**src/rtl/pipeline_pkg.sv**
```systemverilog
// Shared front-end pipeline definitions: NOP encoding, PC step and next-PC select codes
// used by the fetch controller and the hazard/branch units.
package pipeline_pkg;

  localparam int          XLEN_DEFAULT = 32;
  localparam logic [31:0] NOP_INST     = 32'h0000_0013;
  localparam int          PC_STEP      = 4;

  typedef enum logic [1:0] {
    ADV   = 2'd0,
    HOLD  = 2'd1,
    REDIR = 2'd2
  } next_pc_sel_e;

endpackage

```
**src/rtl/pc_stall_ctrl_stall_watchdog.sv**
```systemverilog
// Counts consecutive stalled cycles and forces a release once MAX_STALL is reached;
// the error flag stays set until reset.
module stall_watchdog #(
  parameter int MAX_STALL = 3
) (
  input  logic CLK,
  input  logic Reset,
  input  logic stall_req,
  input  logic flush_req,
  output logic force_release,
  output logic stall_err
);

  localparam int CW = $clog2(MAX_STALL + 2);

  logic [CW-1:0] stall_cnt_q, stall_cnt_d;
  logic          stall_err_q, stall_err_d;

  assign force_release = stall_req && !flush_req && (stall_cnt_q == CW'(MAX_STALL));
  assign stall_err     = stall_err_q;

  always_comb begin
    stall_cnt_d = '0;
    stall_err_d = stall_err_q;
    if (force_release) begin
      stall_err_d = 1'b1;
    end else if (stall_req && !flush_req) begin
      stall_cnt_d = stall_cnt_q + CW'(1);
    end
  end

  always_ff @(posedge CLK or posedge Reset) begin
    if (Reset) begin
      stall_cnt_q <= '0;
      stall_err_q <= 1'b0;
    end else begin
      stall_cnt_q <= stall_cnt_d;
      stall_err_q <= stall_err_d;
    end
  end

endmodule

```
**src/rtl/pc_stall_ctrl.sv**
```systemverilog
// PC register plus IF/ID pipeline register, steered by flush/stall requests from the
// hazard side, with a stall watchdog and a bubble performance counter.
module pc_stall_ctrl
  import pipeline_pkg::*;
#(
  parameter int              XLEN      = XLEN_DEFAULT,
  parameter logic [XLEN-1:0] RESET_PC  = '0,
  parameter int              MAX_STALL = 3,
  parameter int              CNT_W     = 16
) (
  input  logic             CLK,
  input  logic             Reset,
  input  logic             stall_req,
  input  logic             flush_req,
  input  logic [XLEN-1:0]  flush_target,
  input  logic [XLEN-1:0]  imem_rdata,
  output logic [XLEN-1:0]  imem_addr,
  output logic [XLEN-1:0]  if_pc,
  output logic [XLEN-1:0]  if_inst,
  output logic             if_valid,
  output logic             stall_err,
  output logic [CNT_W-1:0] bubble_cnt
);

  logic [XLEN-1:0]  pc_q, pc_d;
  logic [XLEN-1:0]  if_pc_q, if_pc_d;
  logic [XLEN-1:0]  if_inst_q, if_inst_d;
  logic             if_valid_q, if_valid_d;
  logic [CNT_W-1:0] bubble_q, bubble_d;
  logic             force_release;
  next_pc_sel_e     sel;

  stall_watchdog #(
    .MAX_STALL (MAX_STALL)
  ) u_watchdog (
    .CLK           (CLK),
    .Reset         (Reset),
    .stall_req     (stall_req),
    .flush_req     (flush_req),
    .force_release (force_release),
    .stall_err     (stall_err)
  );

  // Flush beats the watchdog, which beats a plain stall.
  always_comb begin
    sel = ADV;
    if (flush_req) begin
      sel = REDIR;
    end else if (stall_req && !force_release) begin
      sel = HOLD;
    end
  end

  always_comb begin
    pc_d       = pc_q;
    if_pc_d    = if_pc_q;
    if_inst_d  = if_inst_q;
    if_valid_d = if_valid_q;
    bubble_d   = bubble_q;
    unique case (sel)
      REDIR: begin
        pc_d       = {flush_target[XLEN-1:2], 2'b00};
        if_pc_d    = '0;
        if_inst_d  = XLEN'(NOP_INST);
        if_valid_d = 1'b0;
        bubble_d   = bubble_q + CNT_W'(1);
      end
      HOLD: begin
        bubble_d = bubble_q + CNT_W'(1);
      end
      default: begin
        pc_d       = pc_q + XLEN'(PC_STEP);
        if_pc_d    = pc_q;
        if_inst_d  = imem_rdata;
        if_valid_d = 1'b1;
      end
    endcase
  end

  always_ff @(posedge CLK or posedge Reset) begin
    if (Reset) begin
      pc_q       <= RESET_PC;
      if_pc_q    <= '0;
      if_inst_q  <= XLEN'(NOP_INST);
      if_valid_q <= 1'b0;
      bubble_q   <= '0;
    end else begin
      pc_q       <= pc_d;
      if_pc_q    <= if_pc_d;
      if_inst_q  <= if_inst_d;
      if_valid_q <= if_valid_d;
      bubble_q   <= bubble_d;
    end
  end

  assign imem_addr  = pc_q;
  assign if_pc      = if_pc_q;
  assign if_inst    = if_inst_q;
  assign if_valid   = if_valid_q;
  assign bubble_cnt = bubble_q;

endmodule
```
**config.mk**
```make
export PLATFORM = asap7
export DESIGN_NAME = pc_stall_ctrl
export DESIGN_NICKNAME = d
export VERILOG_FILES = /design/src/rtl/pipeline_pkg.sv /design/src/rtl/pc_stall_ctrl_stall_watchdog.sv /design/src/rtl/pc_stall_ctrl.sv
export SDC_FILE = /design/constraint.sdc
export NUM_CORES = 1
export LEC_CHECK = 0
export BUFFER_PORTS_ARGS = -buffer_cell BUFx2_ASAP7_75t_R
export CAP_MARGIN = 15
export CORE_ASPECT_RATIO = 1.25
export CORE_MARGIN = 1.5
export CORE_UTILIZATION = 50
export CORNER = TC
export DETAILED_ROUTE_END_ITERATION = 6
export MAX_ROUTING_LAYER = M5
export PLACE_DENSITY_LB_ADDON = 0.2
export SLEW_MARGIN = 10
export SYNTH_ARGS = -nofsm -noshare
export SYNTH_HDL_FRONTEND = slang
export SYNTH_HIERARCHICAL = 1
export SYNTH_MINIMUM_KEEP_SIZE = 0
export SYNTH_SLANG_ARGS = --single-unit
```
**constraint.sdc**
```tcl
# times in ps, capacitances in fF
create_clock -name CLK -period 1365 [get_ports CLK]
set_input_delay 273 -clock CLK [delete_from_list [all_inputs] [get_ports CLK]]
set_output_delay 273 -clock CLK [all_outputs]
set_load 0.5 [all_outputs]
```
==> results.json, run 1 <==
{
  "yosys.area.top_type": "DFFASRHQNx1",
  "gr-total-overflow": 0,
  "slew_headroom_pct": 22.7,
  "gp_congestion": 0.617,
  "setup_viol": 0,
  "worstReg2RegStart": "u_watchdog/stall_cnt_q[0]",
  "grt_usage_pct": 12.5,
  "worstRegToRegCells": 9,
  "slowest_delay_ps": 74,
  "clk_pin_slew_ps": 13,
  "yosysWarnings": 33,
  "grt_pass1_vias": 6293,
  "dr.first_iter.drc_count": 187,
  "grt_max_degree": 96,
  "synth-seq-area-share_pct": 50.6,
  "vias": 6580,
  "place_area_sq_um": 104,
  "area_growth_pct": 28.1,
  "cts_tree": "done",
  "grt_pass1_wl_microns": 3150,
  "cts_setup_buffers": 0,
  "ys_types": 30,
  "drv_cap": 0,
  "clockBufferDepth": 2,
  "wl_m3_microns": 982,
  "die-area_sq_um": 259,
  "hp-class": "reg2reg",
  "htree_levels": 4,
  "holdWs_ps": 69.5,
  "drive_gt1_share_pct": 39.7,
  "first_pass_iters": 4,
  "yosys.area.top_type_share_pct": 50.6,
  "drc_errors": 0,
  "crit_family": "simple AND/OR/NAND/NOR gates",
  "fillers": 906,
  "rsz0062_at_grt": "false",
  "crit_arrival_ps": 732,
  "p_leak_nw": 74.7,
  "viasPerCell": 6.56,
  "irDropWorstVdd_uv": 1050,
  "fp.dieH_microns": 17.6,
  "p_per_area_mw_per_mm2": 2550,
  "required_ps": 1434,
  "holdPathStages": 2,
  "multiInputGateArea_sq_um": 33.9,
  "design_area_sq_um": 109,
  "numCtsBuffers": 17,
  "status": "finished, final reports clean",
  "layoutNonFillerInstCount": 1003,
  "synthesis.instances": 609,
  "whs_endpoint": "if_pc[1]",
  "nets": 953,
  "antennaDiodeCount": 0,
  "synth_area_leaders": "DFFASRHQNx1, AO21x1, INVx1",
  "ios": 182,
  "crit_slowest_cell": "AND2x2",
  "synthArstFlopShare_pct": 100,
  "ys_ff_latch": 114,
  "start_util_pct": 51.2,
  "finalHoldViolCount": 0,
  "hold_start": "if_pc[1]",
  "fin_crit_ps": 663,
  "avgSynthCellArea_sq_um": 0.140,
  "final_common_cell": "BUFx2",
  "clock_sinks": 114,
  "netlist_area_sq_um": 85.4,
  "finalMaxSlewViolations": 0,
  "worstReg2RegEnd": "imem_addr[14]",
  "worstMarginPinSlew_ps": 247,
  "place_inst": 972,
  "max_freq_mhz": 1510,
  "register_area_sq_um": 43.2,
  "cp_max_fo": 50,
  "wl_per_cell_microns": 2.04,
  "worst_setup_path_start_kind": "primary input",
  "cts-root-buf": "BUFx4",
  "fin_crit_sh_pct": 48.5,
  "drt_wl_total_microns": 2050,
  "timing.critical_path.buf_inv": 4,
  "coreArea_sq_um": 167,
  "die_w_microns": 14.7,
  "postRouteAntennaNets": 0,
  "clock_latency_ps": 82,
  "finClkSkew_ps": 4.72,
  "fin_setup_tns_ps": 0,
  "worst-setup-path-type": "in2reg",
  "end_kind": "flip-flop",
  "mostFrequentLayoutCells": "BUFx2, INVx1, DFFASRHQNx1, TIEHIx1, AO21x1",
  "worstPathCellList": "BUFx2, INVx2, AND3x1, AND2x2, INVx1, BUFx3, AND2x2, NOR3x1, AO32x1, OR2x2",
  "rows": 53,
  "r2r_slack_ps": 901,
  "crit_top_cell": "AND2x2",
  "post_cts_resized": 0,
  "synth_ff_type": "DFFASRHQNx1",
  "detailedPlacementHpwl_microns": 1470,
  "cts_hold_buf": 0,
  "io_buffers": 177,
  "wl_m4_microns": 207,
  "wl_m2_microns": 724
}
-- worst reg2reg max path: cells and delay by family (launching register included) --
| family | cells | stage delay, ps |
|---|---|---|
| compound gates | 1 | 44 |
| flops | 1 | 75 |
| buf+inv | 2 | 96 |
| simple gates | 6 | 241 |
-- power by group --
part	switching (W)	internal (W)	total, W
Combinational	0.0000280	0.0000346	0.0000627
Sequential	0.00000991	0.0000896	0.0000995
Clock	0.0000392	0.0000773	0.000117
Total	0.0000771	0.000202	0.000279
-- cell type report --
| cell class | instances | share of cell area, % |
|---|---|---|
| clock buffer | 30 | 4.83 |
| inverter | 122 | 4.93 |
| multi-input combinational | 332 | 31.0 |
| tie | 116 | 4.64 |
| sequential | 114 | 39.5 |
| tap | 106 | 2.83 |
| clock inverter | 1 | 0.0666 |
| timing repair buffer | 182 | 12.2 |
-- worst max path at each step --
| stage | endpoint | from | slack (ps) | cells past startpoint |
|---|---|---|---|---|
| 3_5_place_dp | imem_addr[22] | stall_req | 625 | 10 |
| 6_report | imem_addr[14] | flush_req | 702 | 10 |
| 2_1_floorplan | if_inst[0] | Reset | 669 | 1 |
| 5_1_grt | imem_addr[14] | flush_req | 684 | 10 |
| 3_3_place_gp | imem_addr[22] | stall_req | 627 | 10 |
| 4_1_cts | imem_addr[22] | stall_req | 703 | 10 |
-- registers in the layout, indices dropped and copies added (netlist names) --
name / flops
bubble_cnt: 16
if_inst: 32
if_pc: 31
if_valid: 1
imem_addr: 30
u_watchdog/stall_cnt_q: 3
u_watchdog/stall_err: 1
-- cell usage after synthesis, types with 2 or more instances --
master,number
INVx1,121
OR4x1,12
OR2x2,9
BUFx2,37
AND3x1,36
OR3x1,40
OAI21x1,9
DFFASRHQNx1,114
AND2x2,56
TIEHIx1,2
AO21x1,71
AO221x1,2
OA211x2,37
OA21x2,3
NAND2x1,4
NOR2x1,7
AO211x2,2
OA222x2,3
XNOR2x2,28
OR5x1,6
-- through the flow --
stage	setup WS, ps	power [W]	util, %
2_1_floorplan	669	0.000143	-
3_3_place_gp	627	0.000162	62.3
3_5_place_dp	625	0.000164	62.3
4_1_cts	703	0.000280	65.5
5_1_grt	684	0.000287	65.5
6_report	702	0.000279	65.5
-- routing by layer --
layer	part of all wire (%)	global-route usage (%)	vias to the layer above
M7	0	-	-
M6	0	-	0
M5	6.5	4.32	0
M4	10	3.53	124
M3	48	19.1	466
M2	35	20.4	3577
M1	-	-	2413
-- logic make-up after synthesis --
kind of cell    share of synthesized area (%)
flops                                    50.6
buf+inv                                  9.53
simple gates                             18.4
xor+xnor                                 5.46
compound gates                           15.9
other cells                             0.154
Note: power is estimated with default switching activity, not from simulation.
==> inputs of run 2 (changes only) <==
--- a/config.mk
+++ b/config.mk
@@ -5,11 +5,12 @@
 export SDC_FILE = /design/constraint.sdc
 export NUM_CORES = 1
 export LEC_CHECK = 0
+export ABC_AREA = 1
 export BUFFER_PORTS_ARGS = -buffer_cell BUFx2_ASAP7_75t_R
 export CAP_MARGIN = 15
 export CORE_ASPECT_RATIO = 1.25
 export CORE_MARGIN = 1.5
-export CORE_UTILIZATION = 50
+export CORE_UTILIZATION = 49
 export CORNER = TC
 export DETAILED_ROUTE_END_ITERATION = 6
 export MAX_ROUTING_LAYER = M5
==> constraint.sdc (replaced) <==
# times in ps, capacitances in fF
create_clock -name CLK -period 590 [get_ports CLK]
set_input_delay 118 -clock CLK [delete_from_list [all_inputs] [get_ports CLK]]
set_output_delay 118 -clock CLK [all_outputs]
set_load 0.5 [all_outputs]
==> run 2 against run 1 <==
  * Critical endpoint is now imem_addr[31]
  * Worst hold slack got worse by 28 ps
  * Core utilization is 1.9 points lower
  * Critical path depth decreased by 1
  * Power rose by 130%
  * Synthesized cell count is 1.8% higher
  * First-iteration DRC count decreased by 34%
==> results.json, run 2 <==
{
  "viasPerCell": 6.30,
  "synth-seq-area-share_pct": 48.9,
  "rows": 55,
  "cp_max_fo": 21,
  "drv_cap": 0,
  "p_per_area_mw_per_mm2": 5580,
  "nets": 976,
  "htree_levels": 4,
  "yosysMostFrequentCell": "INVx1",
  "antennaDiodeCount": 0,
  "ys_ff_latch": 114,
  "grt_pass1_vias": 6259,
  "irDropWorstVdd_uv": 2150,
  "synthArstFlopShare_pct": 100,
  "layoutNonFillerInstCount": 1031,
  "layout_setup_ws_ps": 204,
  "grt_pass1_wl_microns": 3190,
  "synth_common_cells": "INVx1, DFFASRHQNx1, NAND2x1",
  "cts-root-buf": "BUFx4",
  "netlist_area_sq_um": 88.4,
  "gp_congestion": 0.659,
  "die_w_microns": 15.0,
  "register_area_sq_um": 43.2,
  "fillers": 1022,
  "crit_arrival_ps": 448,
  "grt_max_degree": 83,
  "clock_sinks": 114,
  "synth_ff_type": "DFFASRHQNx1",
  "drc_errors": 0,
  "clock_latency_ps": 83,
  "finalHoldViolCount": 0,
  "grt_usage_pct": 12.1,
  "multiInputGateArea_sq_um": 37.1,
  "worstMarginPinSlew_ps": 146,
  "area_growth_pct": 28.0,
  "cts_setup_buffers": 0,
  "yosys.area.top_type_share_pct": 48.9,
  "pre_cts_ws_ps": 122,
  "rsz0062_at_grt": "false",
  "cts_tree": "done",
  "avgSynthCellArea_sq_um": 0.143,
  "post_cts_resized": 0,
  "place_inst": 999,
  "largest_reg_flops": 32,
  "finClkSkew_ps": 4.87,
  "gr-total-overflow": 0,
  "fin_setup_tns_ps": 0,
  "hp-class": "in2async",
  "max_freq_mhz": 2590,
  "post-route-util_pct": 63.6,
  "setup_viol": 0,
  "end_kind": "flip-flop",
  "clk_pin_slew_ps": 14,
  "drive_gt1_share_pct": 29.2,
  "required_ps": 652,
  "ys_types": 32,
  "synth_area_leaders": "DFFASRHQNx1, AO22x1, NAND2x1",
  "dr.first_iter.drc_count": 123,
  "worst_setup_path_start_kind": "flip-flop",
  "finalMaxSlewViolations": 0,
  "die-area_sq_um": 271,
  "fp.dieH_microns": 18.0,
  "yosys.area.top_type": "DFFASRHQNx1",
  "fin_crit_ps": 386,
  "detailedPlacementHpwl_microns": 1560,
  "io_buffers": 177,
  "p_leak_nw": 72.1,
  "slew_headroom_pct": 54.4,
  "cts_hold_buf": 0,
  "fin_crit_sh_pct": 65.4,
  "start_util_pct": 49.7,
  "yosysWarnings": 33,
  "status": "finished, final reports clean",
  "final_common_cell": "BUFx2",
  "numCtsBuffers": 17,
  "synthesis.instances": 620,
  "coreArea_sq_um": 178,
  "postRouteAntennaNets": 0,
  "drt_wl_total_microns": 2040,
  "wl_per_cell_microns": 1.98,
  "ios": 182,
  "vias": 6494,
  "worst-setup-path-type": "reg2reg",
  "clockBufferDepth": 2,
  "mostFrequentLayoutCells": "BUFx2, INVx1, DFFASRHQNx1, TIEHIx1, NAND2x1",
  "first_pass_iters": 4
}
## run 2: cell count changes after synthesis, moves of 14 or more
| cell | previous run | this run |
|---|---|---|
| NAND2x1 | 4 | 67 |
| AO22x1 | 0 | 61 |
| AO21x1 | 71 | 12 |
| NOR2x1 | 7 | 55 |
| AND2x2 | 56 | 10 |
| OR3x1 | 40 | 4 |
| OA211x2 | 37 | 4 |
| XNOR2x2 | 28 | 0 |
| AOI21x1 | 0 | 24 |
| OAI21x1 | 9 | 33 |
| AND3x1 | 36 | 15 |
| BUFx2 | 37 | 23 |
## run 2: worst paths after layout
check                                           from                        end  slack (ps)  depth (start not counted)
min reg2reg                     u_watchdog/stall_err       u_watchdog/stall_err          57                          1
max in group asynchronous                      Reset              imem_addr[16]         407                          3
max                        u_watchdog/stall_cnt_q[0]              imem_addr[31]         204                          9
max reg2reg                u_watchdog/stall_cnt_q[0]              imem_addr[31]         204                          9
min                                            Reset  u_watchdog/stall_cnt_q[2]          41                          2
min in group CLK                      imem_rdata[28]                if_inst[28]          53                          2
## run 2: where the power goes
group	leakage, nW	internal, W	switching, W
clock	6.84	0.000144	0.000103
sequential	18.8	0.000206	0.0000256
combinational	46.5	0.0000722	0.0000803
## run 2: metal layers
layer	wire [microns]	part of all wire (%)	track usage (%)	vias to the layer above
M1	-	-	-	2432
M2	725	36	19.7	3521
M3	1000	49	18.6	411
M4	176	8.6	3.16	130
M5	130	6.4	4.05	0
M6	0	0	-	0
M7	0	0	-	-
## run 2: worst max-delay path: stages, from the launching register on
cell and delay (ps):
DFFASRHQNx1 77, NOR2x2 24, NAND2x2 13, NOR2x1 16
INVx1 12, AO21x1 62, INVx2 61, BUFx3 49
AOI21x1 20, OAI21x1 18
## run 2: through the flow
step           cell area [sq um]  hold WS (ps)  power, W
2_1_floorplan               93.4          53.7  0.000337
3_3_place_gp                 108          55.7  0.000386
3_5_place_dp                 108          56.9  0.000389
4_1_cts                      113          39.2  0.000636
5_1_grt                      113          37.4  0.000653
6_report                     113          41.2  0.000631
## run 2: cells by family (layout without fill, tap and decap cells)
family	Yosys count	count (layout)	share of synthesized area, %
xor+xnor	10	10	1.83
compound gates	152	152	21.1
flops	114	114	48.9
simple gates	178	178	18.9
buf+inv	163	351	9.08
other cells	3	116	0.148
## run 2: area by class of cell
| type | count | share of cell area, % |
|---|---|---|
| inverters | 136 | 5.34 |
| well taps | 110 | 2.83 |
| multi-input cells | 340 | 32.7 |
| clock buffers | 21 | 3.46 |
| repair buffers | 183 | 12.0 |
| flip-flops and latches | 114 | 38.2 |
| tie cells | 116 | 4.48 |
| clock inverters | 11 | 1.00 |
